$ cat config.mk
export PLATFORM = ihp-sg13g2
export DESIGN_NAME = uart_fifo_bridge_flat
export DESIGN_NICKNAME = d
export VERILOG_FILES = /design/src/rtl/uart_fifo_bridge_if.sv /design/src/rtl/uart_fifo_bridge.sv /design/src/flat_wrapper.sv
export SDC_FILE = /design/constraint.sdc
export NUM_CORES = 1
export LEC_CHECK = 0
export ABC_AREA = 1
export BUFFER_PORTS_ARGS = -buffer_cell sg13g2_buf_1
export CORE_MARGIN = 22
export CORE_UTILIZATION = 64
export DETAILED_ROUTE_END_ITERATION = 8
export PLACE_DENSITY = 0.95
export SLEW_MARGIN = 5
export SYNTH_ARGS = -nofsm -noshare
export SYNTH_HDL_FRONTEND = slang
export SYNTH_SLANG_ARGS = --single-unit
export TNS_END_PERCENT = 50
$ cat constraint.sdc
create_clock -name clk -period 2.77 [get_ports clk]
set_clock_uncertainty 0.1 [all_clocks]
set_input_delay 0.1385 -clock clk [delete_from_list [all_inputs] [get_ports clk]]
set_output_delay 0.1385 -clock clk [all_outputs]
set_load 0.05 [all_outputs]
$ cat src/rtl/uart_fifo_bridge_if.sv
// Bus bundle for uart_fifo_bridge: 68k-side register port plus the uart register port.
// "slave" is the bridge's view; "master" is the environment (CPU decoder and uart).
interface uart_fifo_bridge_if;
  logic        cs;
  logic [7:0]  addr;
  logic        uds;
  logic        lds;
  logic        rw;
  logic [15:0] data_write;
  logic [15:0] data_read;
  logic        ack;
  logic        irq;

  logic [7:0]  u_addr;
  logic        u_uds;
  logic        u_lds;
  logic        u_rw;
  logic [15:0] u_data_write;
  logic [15:0] u_data_read;
  logic        u_ack;
  logic        u_tx_active;
  logic        u_rx_avail;
  logic        u_rx_avail_clear;

  modport slave (
    input  cs, addr, uds, lds, rw, data_write,
    output data_read, ack, irq,
    output u_addr, u_uds, u_lds, u_rw, u_data_write, u_rx_avail_clear,
    input  u_data_read, u_ack, u_tx_active, u_rx_avail
  );

  modport master (
    output cs, addr, uds, lds, rw, data_write,
    input  data_read, ack, irq,
    input  u_addr, u_uds, u_lds, u_rw, u_data_write, u_rx_avail_clear,
    output u_data_read, u_ack, u_tx_active, u_rx_avail
  );
endinterface

$ cat src/rtl/uart_fifo_bridge.sv
// Buffered CPU<->uart bridge: RX/TX byte FIFOs plus a 3-clk ISSUE/ACK/GAP uart access engine.
// Optional feature macro UART_FIFO_OVERRUN_EN: discard bytes arriving while RX is full and flag ovr.
module uart_fifo_bridge #(
  parameter int DEPTH = 16,
  parameter int AW    = 4
) (
  input logic               clk,
  input logic               reset,
  uart_fifo_bridge_if.slave bus
);
  typedef enum logic [1:0] {S_IDLE, S_ISSUE, S_ACK, S_GAP} state_t;

  state_t        r_state;
  logic          r_op_rx;
  logic [7:0]    r_rx_mem [DEPTH];
  logic [7:0]    r_tx_mem [DEPTH];
  logic [AW-1:0] r_rx_wp, r_rx_rp, r_tx_wp, r_tx_rp;
  logic [AW:0]   r_rx_count, r_tx_count;
  logic          r_sel_q, r_ack, r_irq, r_ovr;
  logic [15:0]   r_data_read;
  logic [7:0]    r_u_addr;
  logic          r_u_uds, r_u_rw;
  logic [15:0]   r_u_data_write;
`ifdef UART_FIFO_OVERRUN_EN
  logic          r_u_rx_avail_clear;
`endif

  logic          w_sel, w_start, w_reg0, w_reg1;
  logic          w_rx_empty, w_rx_full, w_tx_empty, w_tx_full;
  logic          w_rx_push, w_rx_pop, w_tx_push, w_tx_pop, w_stat_rd, w_ovr_set;
  logic [AW:0]   w_rx_count_next, w_tx_count_next;
  logic [7:0]    w_rx_head, w_tx_head, w_status, w_rx_count8, w_tx_count8;
  logic          w_unused_bits;

  assign w_sel      = bus.cs & (bus.uds | bus.lds);
  assign w_start    = w_sel & ~r_sel_q;
  assign w_reg0     = (bus.addr[7:1] == 7'd0);
  assign w_reg1     = (bus.addr[7:1] == 7'd1);
  assign w_rx_empty = (r_rx_count == '0);
  assign w_tx_empty = (r_tx_count == '0);
  assign w_rx_full  = (r_rx_count == (AW+1)'(DEPTH));
  assign w_tx_full  = (r_tx_count == (AW+1)'(DEPTH));
  assign w_rx_head  = r_rx_mem[r_rx_rp];
  assign w_tx_head  = r_tx_mem[r_tx_rp];

  // CPU pops RX / pushes TX; the engine pushes RX / pops TX. Full/empty gate each side.
  assign w_rx_pop   = w_start & w_reg0 & bus.rw & bus.uds & ~w_rx_empty;
  assign w_tx_push  = w_start & w_reg0 & ~bus.rw & bus.uds & ~w_tx_full;
  assign w_rx_push  = (r_state == S_ACK) & r_op_rx & bus.u_ack & ~w_rx_full;
  assign w_tx_pop   = (r_state == S_ACK) & ~r_op_rx & bus.u_ack & ~w_tx_empty;
  assign w_stat_rd  = w_start & w_reg0 & bus.rw & bus.lds;

  assign w_rx_count_next = r_rx_count + (AW+1)'(w_rx_push) - (AW+1)'(w_rx_pop);
  assign w_tx_count_next = r_tx_count + (AW+1)'(w_tx_push) - (AW+1)'(w_tx_pop);
  assign w_rx_count8     = 8'(r_rx_count);
  assign w_tx_count8     = 8'(r_tx_count);
  assign w_status        = {4'b0, r_ovr, w_tx_empty & ~bus.u_tx_active, w_tx_full, ~w_rx_empty};

`ifdef UART_FIFO_OVERRUN_EN
  assign w_ovr_set = (r_state == S_IDLE) & bus.u_rx_avail & w_rx_full;
`else
  assign w_ovr_set = 1'b0;
`endif

  assign w_unused_bits = ^{bus.addr[0], bus.data_write[7:0], bus.u_data_read[7:0]};

  always_ff @(posedge clk) begin
    if (w_rx_push) r_rx_mem[r_rx_wp] <= bus.u_data_read[15:8];
    if (w_tx_push) r_tx_mem[r_tx_wp] <= bus.data_write[15:8];
  end

  always_ff @(posedge clk or posedge reset) begin
    if (reset) begin
      r_rx_wp    <= '0;
      r_rx_rp    <= '0;
      r_tx_wp    <= '0;
      r_tx_rp    <= '0;
      r_rx_count <= '0;
      r_tx_count <= '0;
      r_irq      <= 1'b0;
    end else begin
      if (w_rx_push) r_rx_wp <= r_rx_wp + AW'(1);
      if (w_rx_pop)  r_rx_rp <= r_rx_rp + AW'(1);
      if (w_tx_push) r_tx_wp <= r_tx_wp + AW'(1);
      if (w_tx_pop)  r_tx_rp <= r_tx_rp + AW'(1);
      r_rx_count <= w_rx_count_next;
      r_tx_count <= w_tx_count_next;
      r_irq      <= (w_rx_count_next != '0);
    end
  end

  // CPU side: side effects only on the select edge; ack and data_read hold until cs drops.
  always_ff @(posedge clk or posedge reset) begin
    if (reset) begin
      r_sel_q     <= 1'b0;
      r_ack       <= 1'b0;
      r_data_read <= '0;
      r_ovr       <= 1'b0;
    end else begin
      r_sel_q <= w_sel;
      if (!bus.cs)
        r_ack <= 1'b0;
      else if (w_start & (w_reg0 | w_reg1))
        r_ack <= 1'b1;
      if (w_start & bus.rw) begin
        if (w_reg0)
          r_data_read <= {(bus.uds & ~w_rx_empty) ? w_rx_head : 8'h00,
                          bus.lds ? w_status : 8'h00};
        else if (w_reg1)
          r_data_read <= {w_rx_count8, w_tx_count8};
      end
      if (w_ovr_set)
        r_ovr <= 1'b1;
      else if (w_stat_rd)
        r_ovr <= 1'b0;
    end
  end

  always_ff @(posedge clk or posedge reset) begin
    if (reset) begin
      r_state        <= S_IDLE;
      r_op_rx        <= 1'b0;
      r_u_addr       <= 8'h02;
      r_u_uds        <= 1'b0;
      r_u_rw         <= 1'b1;
      r_u_data_write <= '0;
`ifdef UART_FIFO_OVERRUN_EN
      r_u_rx_avail_clear <= 1'b0;
`endif
    end else begin
`ifdef UART_FIFO_OVERRUN_EN
      r_u_rx_avail_clear <= 1'b0;
`endif
      case (r_state)
        S_IDLE: begin
          if (bus.u_rx_avail & ~w_rx_full) begin
            r_op_rx  <= 1'b1;
            r_u_addr <= 8'h00;
            r_u_uds  <= 1'b1;
            r_u_rw   <= 1'b1;
            r_state  <= S_ISSUE;
          end
`ifdef UART_FIFO_OVERRUN_EN
          else if (w_ovr_set) begin
            r_u_rx_avail_clear <= 1'b1;
            r_state            <= S_GAP;
          end
`endif
          else if (~w_tx_empty & ~bus.u_tx_active) begin
            r_op_rx        <= 1'b0;
            r_u_addr       <= 8'h00;
            r_u_uds        <= 1'b1;
            r_u_rw         <= 1'b0;
            r_u_data_write <= {w_tx_head, 8'h00};
            r_state        <= S_ISSUE;
          end
        end
        S_ISSUE: begin
          r_u_addr       <= 8'h02;
          r_u_uds        <= 1'b0;
          r_u_rw         <= 1'b1;
          r_u_data_write <= '0;
          r_state        <= S_ACK;
        end
        S_ACK:   r_state <= S_GAP;
        S_GAP:   r_state <= S_IDLE;
        default: r_state <= S_IDLE;
      endcase
    end
  end

  assign bus.data_read    = r_data_read;
  assign bus.ack          = r_ack;
  assign bus.irq          = r_irq;
  assign bus.u_addr       = r_u_addr;
  assign bus.u_uds        = r_u_uds;
  assign bus.u_lds        = 1'b0;
  assign bus.u_rw         = r_u_rw;
  assign bus.u_data_write = r_u_data_write;
`ifdef UART_FIFO_OVERRUN_EN
  assign bus.u_rx_avail_clear = r_u_rx_avail_clear;
`else
  assign bus.u_rx_avail_clear = 1'b0;
`endif
endmodule

$ cat src/flat_wrapper.sv
// flat-port wrapper written by rule: the top's interface ports become plain ports
module uart_fifo_bridge_flat 
#(
  parameter int DEPTH = 16,
  parameter int AW    = 4
)
  (clk, reset, bus_cs, bus_addr, bus_uds, bus_lds, bus_rw, bus_data_write, bus_data_read, bus_ack, bus_irq, bus_u_addr, bus_u_uds, bus_u_lds, bus_u_rw, bus_u_data_write, bus_u_rx_avail_clear, bus_u_data_read, bus_u_ack, bus_u_tx_active, bus_u_rx_avail);
  uart_fifo_bridge_if bus_i ();
  input logic clk;
  input logic reset;
  input wire logic [$bits(bus_i.cs)-1:0] bus_cs;
  input wire logic [$bits(bus_i.addr)-1:0] bus_addr;
  input wire logic [$bits(bus_i.uds)-1:0] bus_uds;
  input wire logic [$bits(bus_i.lds)-1:0] bus_lds;
  input wire logic [$bits(bus_i.rw)-1:0] bus_rw;
  input wire logic [$bits(bus_i.data_write)-1:0] bus_data_write;
  output wire logic [$bits(bus_i.data_read)-1:0] bus_data_read;
  output wire logic [$bits(bus_i.ack)-1:0] bus_ack;
  output wire logic [$bits(bus_i.irq)-1:0] bus_irq;
  output wire logic [$bits(bus_i.u_addr)-1:0] bus_u_addr;
  output wire logic [$bits(bus_i.u_uds)-1:0] bus_u_uds;
  output wire logic [$bits(bus_i.u_lds)-1:0] bus_u_lds;
  output wire logic [$bits(bus_i.u_rw)-1:0] bus_u_rw;
  output wire logic [$bits(bus_i.u_data_write)-1:0] bus_u_data_write;
  output wire logic [$bits(bus_i.u_rx_avail_clear)-1:0] bus_u_rx_avail_clear;
  input wire logic [$bits(bus_i.u_data_read)-1:0] bus_u_data_read;
  input wire logic [$bits(bus_i.u_ack)-1:0] bus_u_ack;
  input wire logic [$bits(bus_i.u_tx_active)-1:0] bus_u_tx_active;
  input wire logic [$bits(bus_i.u_rx_avail)-1:0] bus_u_rx_avail;
  assign bus_i.cs = bus_cs;
  assign bus_i.addr = bus_addr;
  assign bus_i.uds = bus_uds;
  assign bus_i.lds = bus_lds;
  assign bus_i.rw = bus_rw;
  assign bus_i.data_write = bus_data_write;
  assign bus_data_read = bus_i.data_read;
  assign bus_ack = bus_i.ack;
  assign bus_irq = bus_i.irq;
  assign bus_u_addr = bus_i.u_addr;
  assign bus_u_uds = bus_i.u_uds;
  assign bus_u_lds = bus_i.u_lds;
  assign bus_u_rw = bus_i.u_rw;
  assign bus_u_data_write = bus_i.u_data_write;
  assign bus_u_rx_avail_clear = bus_i.u_rx_avail_clear;
  assign bus_i.u_data_read = bus_u_data_read;
  assign bus_i.u_ack = bus_u_ack;
  assign bus_i.u_tx_active = bus_u_tx_active;
  assign bus_i.u_rx_avail = bus_u_rx_avail;
  uart_fifo_bridge #(.DEPTH(DEPTH), .AW(AW)) u_core (.clk(clk), .reset(reset), .bus(bus_i));
endmodule
==> run_results.csv, run 1 <==
group,metric,value,unit
sta,min_period,2420,ps
logic_synthesis,postSynthCellCount,1644,
pwr,ir_worst_vdd,0.00969,V
pwr,finalPower,13.5,mW
die,die_area,61600,um2
sta,min_period_over_period,87.3,%
setup_path,worstPathRequired,2840,ps
logic_synthesis,synth_area_leaders,"dfrbpq_1, o21ai_1, nand2_1",
sta,tightest_slew,394,ps
logic_synthesis,ys_seq_elements,312,
setup_path,crit_path_end,"u_core.r_tx_mem[3][1]",
setup_path,rr_worst_depth,9,
detailed_routing,wl,71.4,mm
setup_path,reg2reg_setup_slack,540,ps
grt,overflow,0,
grt,grt_pass1_vias,13818,
logic_synthesis,yosys.area.top_type,"dfrbpq_1",
detailed_routing,drtIter0Drc,1894,
logic_synthesis,ys_seq_area_share,57.2,%
setup_path,crit_path_cell_trace,"dlygate4sd3_1 -> buf_1 -> nor2_1 -> nor3_2 -> nand2_1 -> inv_1 -> nand3_1 -> nor2_2 -> nand3_1 -> buf_1 -> buf_1 -> o21ai_1",
sta,hold_viol_final,0,
die,well_tap_count,0,
sta,drv_fanout,0,
placement,gp_congestion,0.500,
setup_path,cp_slowest_stage_delay,370,ps
detailed_routing,drtPass1Iterations,5,
die,pin_count,95,
clock_tree,post-cts-setup-buffers,0,
sta,slew_violations,0,
setup_path,cp-startpoint,"bus_lds",
job,maxCapViolations,0,
clock_tree,clock_tree.root_cell,"buf_8",
detailed_routing,drt-vias-per-instance,7.20,
grt,grt_pass1_wl,106,mm
sta,finalSetupViolCount,0,
placement,pre_cts_ws,757,ps
finish,n_fill_cell,1372,
pwr,pwr_density_cell,428,nW/um2
die,rows,53,
grt,grt_max_degree,9,
grt,track_usage,15.0,%
die,chipWidth,248,um
die,die_h,248,um
finish,drive_above_1_share,4.14,%
setup_path,crit_path_top_delay_cell,"nand3_1",
worst_hold_path,min_path_type,"in -> reg",
detailed_routing,drt-metal2-wl,32.5,mm
placement,port_buffers,57,
clock_tree,clk_pin_slew,20,ps
sta,rsz0062_at_grt,"false",
grt,antenna_found_initial,0,
clock_tree,cts_htree_levels,3,
detailed_routing,wl_per_cell,34.8,um
logic_synthesis,synth_area,26700,um2
pwr,p_leak,846,nW
detailed_routing,vias,14786,
outcome,outcome,"complete, no violations",
worst_hold_path,min_path_cells,4,
placement,hpwl,41.8,mm
detailed_routing,dr_wl_metal4,11.5,mm
setup_path,cpMostUsedCell,"buf_1",
setup_path,reg2reg_to,"u_core.r_tx_mem[3][1]",
finish,nets,2104,
clock_tree,clock_sinks,312,
logic_synthesis,synth_cell_types,31,
die,start_util,65.3,%
die,core_region_area,40900,um2
clock_tree,tritoncts,"done",
finish,diodes,0,
setup_path,critPathCaptureType,"flop",
detailed_routing,ant_nets,0,
setup_path,worstSetupPathType,"in -> reg",
logic_synthesis,avgSynthCellArea,16.2,um2
setup_path,crit_fanout,8,
detailed_routing,metal3_wirelength,26.9,mm
logic_synthesis,yosysTopAreaCellShare,57.2,%
clock_tree,clock_latency,320,ps
clock_tree,numCtsBuffers,48,
setup_path,cp_data_arrival_time,2490,ps
sta,relSlewSlack,84.3,%
detailed_routing,drc_errors,0,
finish,syn_to_final_growth,17.6,%
clock_tree,clk_path_buf_depth,3,
setup_path,r2r-start,"u_core.r_sel_q",
logic_synthesis,yosys_warnings,1,
sta,fmax,413,MHz
finish,final_util,76.9,%
setup_path,start_kind,"input port",
sta,layout_setup_ws,351,ps
sta,fin_setup_tns,0,ps
-- cell usage in the layout (no fill, tap or decap), drive strengths merged, types with 3 or more instances in the layout --
cell type,n
nand2,336
dfrbpq,312
o21ai,297
buf,263
tiehi,256
nand3,127
nand2b,101
inv,89
a21oi,75
nor2,36
a22oi,33
tielo,20
a221oi,19
dlygate4sd3,16
xnor2,14
a21o,13
nor3,13
nor2b,10
xor2,7
nand3b,5
and2,3
nor4,3
-- worst min path at each step --
stage / startpoint / end
global route: bus_data_write[8] / u_core.r_tx_mem[4][0]
detailed placement: u_core.r_rx_mem[0][4] / u_core.r_rx_mem[0][4]
CTS: bus_u_tx_active / u_core.bus.data_read[2]
floorplan: bus_u_data_read[8] / u_core.r_rx_mem[13][0]
global placement: u_core.r_tx_mem[8][3] / u_core.r_tx_mem[8][3]
finish: bus_u_tx_active / u_core.bus.data_read[2]
-- cell type report --
class	count	area (um2)	area share, %
Sequential cell	312	15300	48.7
Inverter	89	490	1.56
Clock buffer	49	2030	6.45
Multi-Input combinational cell	1098	9790	31.2
Tie cell	276	2000	6.38
Timing Repair Buffer	230	1820	5.79
-- repair_timing --
item	CTS	global route
endpoints found under the setup margin	0	0
gates resized for setup	0	0
hold buffers	16	0
endpoints found under the hold margin	21	0
-- cells by family after synthesis --
kind of cell / count (synthesis) / share of synthesized area (%)
flops: 312 / 57.2
buf+inv: 232 / 6.05
other cells: 2 / 0.0544
mux: 2 / 0.136
simple gates: 638 / 19.8
compound gates: 437 / 15.6
xor+xnor: 21 / 1.14
-- layer usage --
layer / GRT usage, % / part of all wire (%)
Metal2: 39.1 / 46
Metal4: 3.58 / 16
Metal5: 0.118 / 0.69
Metal3: 19.7 / 38
-- cells in the mapped netlist --
library cell / count
nor2b_1: 9
tiehi: 1
buf_1: 110
nand2_2: 17
inv_1: 86
nand2b_1: 101
a22oi_1: 33
a221oi_1: 19
nand2_1: 319
nor2b_2: 1
a21o_1: 13
nand3b_1: 5
nor2_2: 9
xnor2_1: 14
nand3_1: 127
a21oi_1: 75
dfrbpq_1: 312
nor3_1: 9
nor3_2: 4
inv_2: 3
nor2_1: 27
tielo: 1
mux2_1: 2
and2_1: 3
o21ai_1: 297
buf_4: 5
xor2_1: 7
and3_1: 2
nand4_1: 2
buf_2: 28
nor4_1: 3
-- state kept, by name, summed over array words and instances (netlist names) --
| signal | count |
|---|---|
| u_core.r_tx_rp | 4 |
| u_core.r_rx_mem | 128 |
| u_core.bus.data_read | 13 |
| u_core.bus.ack | 1 |
| u_core.r_rx_rp | 4 |
| u_core.r_tx_mem | 128 |
| u_core.r_rx_wp | 4 |
| u_core.r_tx_count | 5 |
| u_core.bus.irq | 1 |
| u_core.r_rx_count | 5 |
| u_core.bus.u_uds | 1 |
| u_core.bus.u_data_write | 8 |
| u_core.r_sel_q | 1 |
| u_core.r_op_rx | 1 |
| u_core.r_tx_wp | 4 |
| u_core.bus.u_addr | 1 |
| u_core.r_state | 2 |
| u_core.bus.u_rw | 1 |
-- power by group --
group,internal (mW),switching (mW)
logic,0.710,1.61
registers,7.04,0.373
clock network,2.33,1.39
-- critical path, delay by kind of cell --
kind / cells / cell delay [ps]
AOI/OAI and AO/OA: 1 / 130
buffers and inverters: 5 / 870
and+or+nand+nor: 6 / 1340
-- metrics by stage --
stage / instances / area [um2] / hold WS (ps)
6_report: 2054 / 31400 / 26.5
5_1_grt: 2054 / 31400 / 4.09
4_1_cts: 2054 / 31400 / 1.85
3_5_place_dp: 1989 / 29100 / 179
2_1_floorplan: 1918 / 28700 / 138
3_3_place_gp: 1989 / 29100 / 175
Note: power is estimated with default switching activity, not from simulation.
==> run 2, diff against run 1 <==
--- a/config.mk
+++ b/config.mk
@@ -7,8 +7,11 @@
 export LEC_CHECK = 0
 export ABC_AREA = 1
 export BUFFER_PORTS_ARGS = -buffer_cell sg13g2_buf_1
+export CELL_PAD_IN_SITES_DETAIL_PLACEMENT = 1
+export CELL_PAD_IN_SITES_GLOBAL_PLACEMENT = 1
 export CORE_MARGIN = 22
-export CORE_UTILIZATION = 64
+export CORE_UTILIZATION = 52
+export CTS_CLUSTER_SIZE = 6
 export DETAILED_ROUTE_END_ITERATION = 8
 export PLACE_DENSITY = 0.95
 export SLEW_MARGIN = 5
==> constraint.sdc (replaced) <==
create_clock -name clk -period 2.77 [get_ports clk]
set_clock_uncertainty 0.1 [all_clocks]
set_input_delay 0.1385 -clock clk [delete_from_list [all_inputs] [get_ports clk]]
set_output_delay 0.1385 -clock clk [all_outputs]
set_load 0.01 [all_outputs]
==> run_results.csv, run 2 (synthesis gave the netlist of run 1 again) <==
group,metric,value,unit
setup_path,r2r-start,"u_core.r_state[0]",
pwr,netSwitchingPower,3.73,mW
placement,gp_congestion,0.494,
die,well_tap_count,0,
finish,n_fill_cell,3204,
sta,min_period_over_period,87.2,%
finish,final_common_cell,"nand2_1",
setup_path,crit_path_top_delay_cell,"nand3_1",
clock_tree,clk_path_buf_depth,3,
detailed_routing,drt-metal2-wl,44.1,mm
finish,diodes,0,
detailed_routing,ant_nets,0,
finish,nets,2125,
grt,overflow,0,
pwr,ir_worst_vdd,0.00762,V
finish,drive_above_1_share,4.86,%
finish,layout_common_cells,"nand2_1, dfrbpq_1, o21ai_1",
pwr,clkPwrFrac,32.9,%
die,rows,59,
detailed_routing,drtPass1Iterations,5,
detailed_routing,metal3_wirelength,33.2,mm
sta,relSlewSlack,81.1,%
detailed_routing,drt-vias-per-instance,7.45,
detailed_routing,drtIter0Drc,1603,
placement,hpwl,46.3,mm
clock_tree,cts_resized,0,
clock_tree,cts_htree_levels,3,
setup_path,cpLargestDelayFamily,"buffers and inverters",
pwr,p_int,10.9,mW
sta,tightest_slew,474,ps
setup_path,crit_fanout,8,
pwr,finalPower,14.6,mW
grt,grt_max_degree,9,
outcome,outcome,"complete, no violations",
placement,port_buffers,57,
pwr,pwr_density_cell,454,nW/um2
setup_path,reg2reg_to,"u_core.r_rx_mem[15][6]",
detailed_routing,vias,15482,
setup_path,crit_buf_inv,8,
setup_path,worstPathRequired,2870,ps
grt,gr-usage-metal4,3.10,%
die,pin_count,95,
sta,drv_fanout,0,
clock_tree,clk_pin_slew,30,ps
sta,fmax,414,MHz
setup_path,rr_worst_depth,11,
detailed_routing,drc_errors,0,
die,die_area,73200,um2
grt,grt_pass1_wl,129,mm
setup_path,critPathCaptureType,"flop",
grt,antenna_found_initial,1,
pwr,switching_share,25.5,%
finish,final_util,64.0,%
setup_path,worstSetupPathType,"in -> reg",
sta,hold_viol_final,0,
sta,slew_violations,0,
setup_path,crit_path_cell_trace,"dlygate4sd3_1 -> buf_1 -> nor2_1 -> nor3_2 -> nand2_1 -> inv_1 -> nand3_1 -> buf_4 -> buf_1 -> inv_2 -> buf_1 -> nand3_1 -> buf_1 -> o21ai_1",
clock_tree,clock_latency,340,ps
detailed_routing,wl_per_cell,42.9,um
detailed_routing,wl,89.1,mm
clock_tree,tritoncts,"done",
job,maxCapViolations,0,
sta,rsz0062_at_grt,"false",
setup_path,start_kind,"input port",
clock_tree,clock_tree.root_cell,"buf_8",
die,chipWidth,271,um
setup_path,cp_data_arrival_time,2510,ps
pwr,p_leak,1080,nW
placement,pre_cts_ws,665,ps
grt,gr-usage-metal2,42.2,%
die,start_util,53.0,%
die,die_h,271,um
grt,grt_pass1_vias,14937,
worst_hold_path,min_path_type,"in -> async",
grt,globalRoutemetal3Util,20.3,%
grt,busiest_layer,"Metal2",
setup_path,reg2reg_setup_slack,480,ps
sta,fin_setup_tns,0,ps
finish,syn_to_final_growth,20.8,%
sta,finalSetupViolCount,0,
die,core_region_area,50400,um2
clock_tree,clock_sinks,312,
detailed_routing,dr_wl_metal4,11.7,mm
pwr,pwr-share-seq,50.9,%
setup_path,cpMostUsedCell,"buf_1",
sta,layout_setup_ws,355,ps
grt,track_usage,15.7,%
pwr,power_frac_comb,16.2,%
sta,min_period,2410,ps
clock_tree,numCtsBuffers,61,
setup_path,cp_slowest_stage_delay,450,ps
## run 2: cell types whose count changed in the layout (fill, tap and decap cells not counted), sizes merged
| cell | before | now |
|---|---|---|
| buf | 263 | 282 |
| dlygate4sd3 | 16 | 21 |
## run 2: how the worst max path moves through the flow
stage                startpoint                      to  slack (ps)  cells past startpoint
floorplan                 reset          u_core.bus.ack        1340                      1
global placement    bus_addr[4]   u_core.r_tx_mem[7][2]         730                     12
detailed placement  bus_addr[7]   u_core.r_tx_mem[2][3]         670                     10
CTS                     bus_lds  u_core.r_tx_mem[11][3]         270                     12
global route            bus_lds   u_core.r_tx_mem[7][3]         310                     14
finish                  bus_lds   u_core.r_tx_mem[7][2]         360                     14
## run 2: what timing repair did
item,4_1_cts,5_1_grt
hold buffers,21,0
setup buffers,0,4
endpoints found under the hold margin,25,0
endpoints found under the setup margin,0,2
## run 2: worst register-to-register path, stage delays in order (launching register included)
cell and delay [ps]:
dfrbpq_1 220, inv_1 110, nand3_1 170, nor2b_1 120, nand2_2 220, nor2_1 180
nand2_1 190, inv_1 140, nand3_1 290, buf_1 240, nand2_1 110, o21ai_1 70
## run 2: power by group through the flow
stage | clock network [mW] | logic, mW | registers [mW]
global route | 4.93 | 2.52 | 7.49
CTS | 4.70 | 2.16 | 7.41
finish | 4.82 | 2.36 | 7.45
detailed placement | 0 | 1.96 | 7.41
global placement | 0 | 1.84 | 7.37
floorplan | 0 | 1.45 | 7.26
## run 2: metrics by stage
step | cells | hold slack (ps) | area (um2)
2_1_floorplan | 1918 | 138 | 28700
3_3_place_gp | 1988 | 175 | 29100
3_5_place_dp | 1988 | 179 | 29100
4_1_cts | 2074 | 40.5 | 32200
5_1_grt | 2078 | 79.3 | 32200
6_report | 2078 | 85.4 | 32200
## run 2: layout make-up
class	count	area, um2	share of cell area, %
Tie cell	276	2000	6.21
Inverter	89	490	1.52
Sequential cell	312	15300	47.4
Multi-Input combinational cell	1098	9790	30.4
Clock buffer	65	2750	8.54
Timing Repair Buffer	238	1930	5.98
## run 2: per-layer routing
layer	vias up	share of wire, %
Metal1	6329	-
Metal2	7776	49
Metal4	32	13
Metal3	1345	37
Metal5	-	0.16
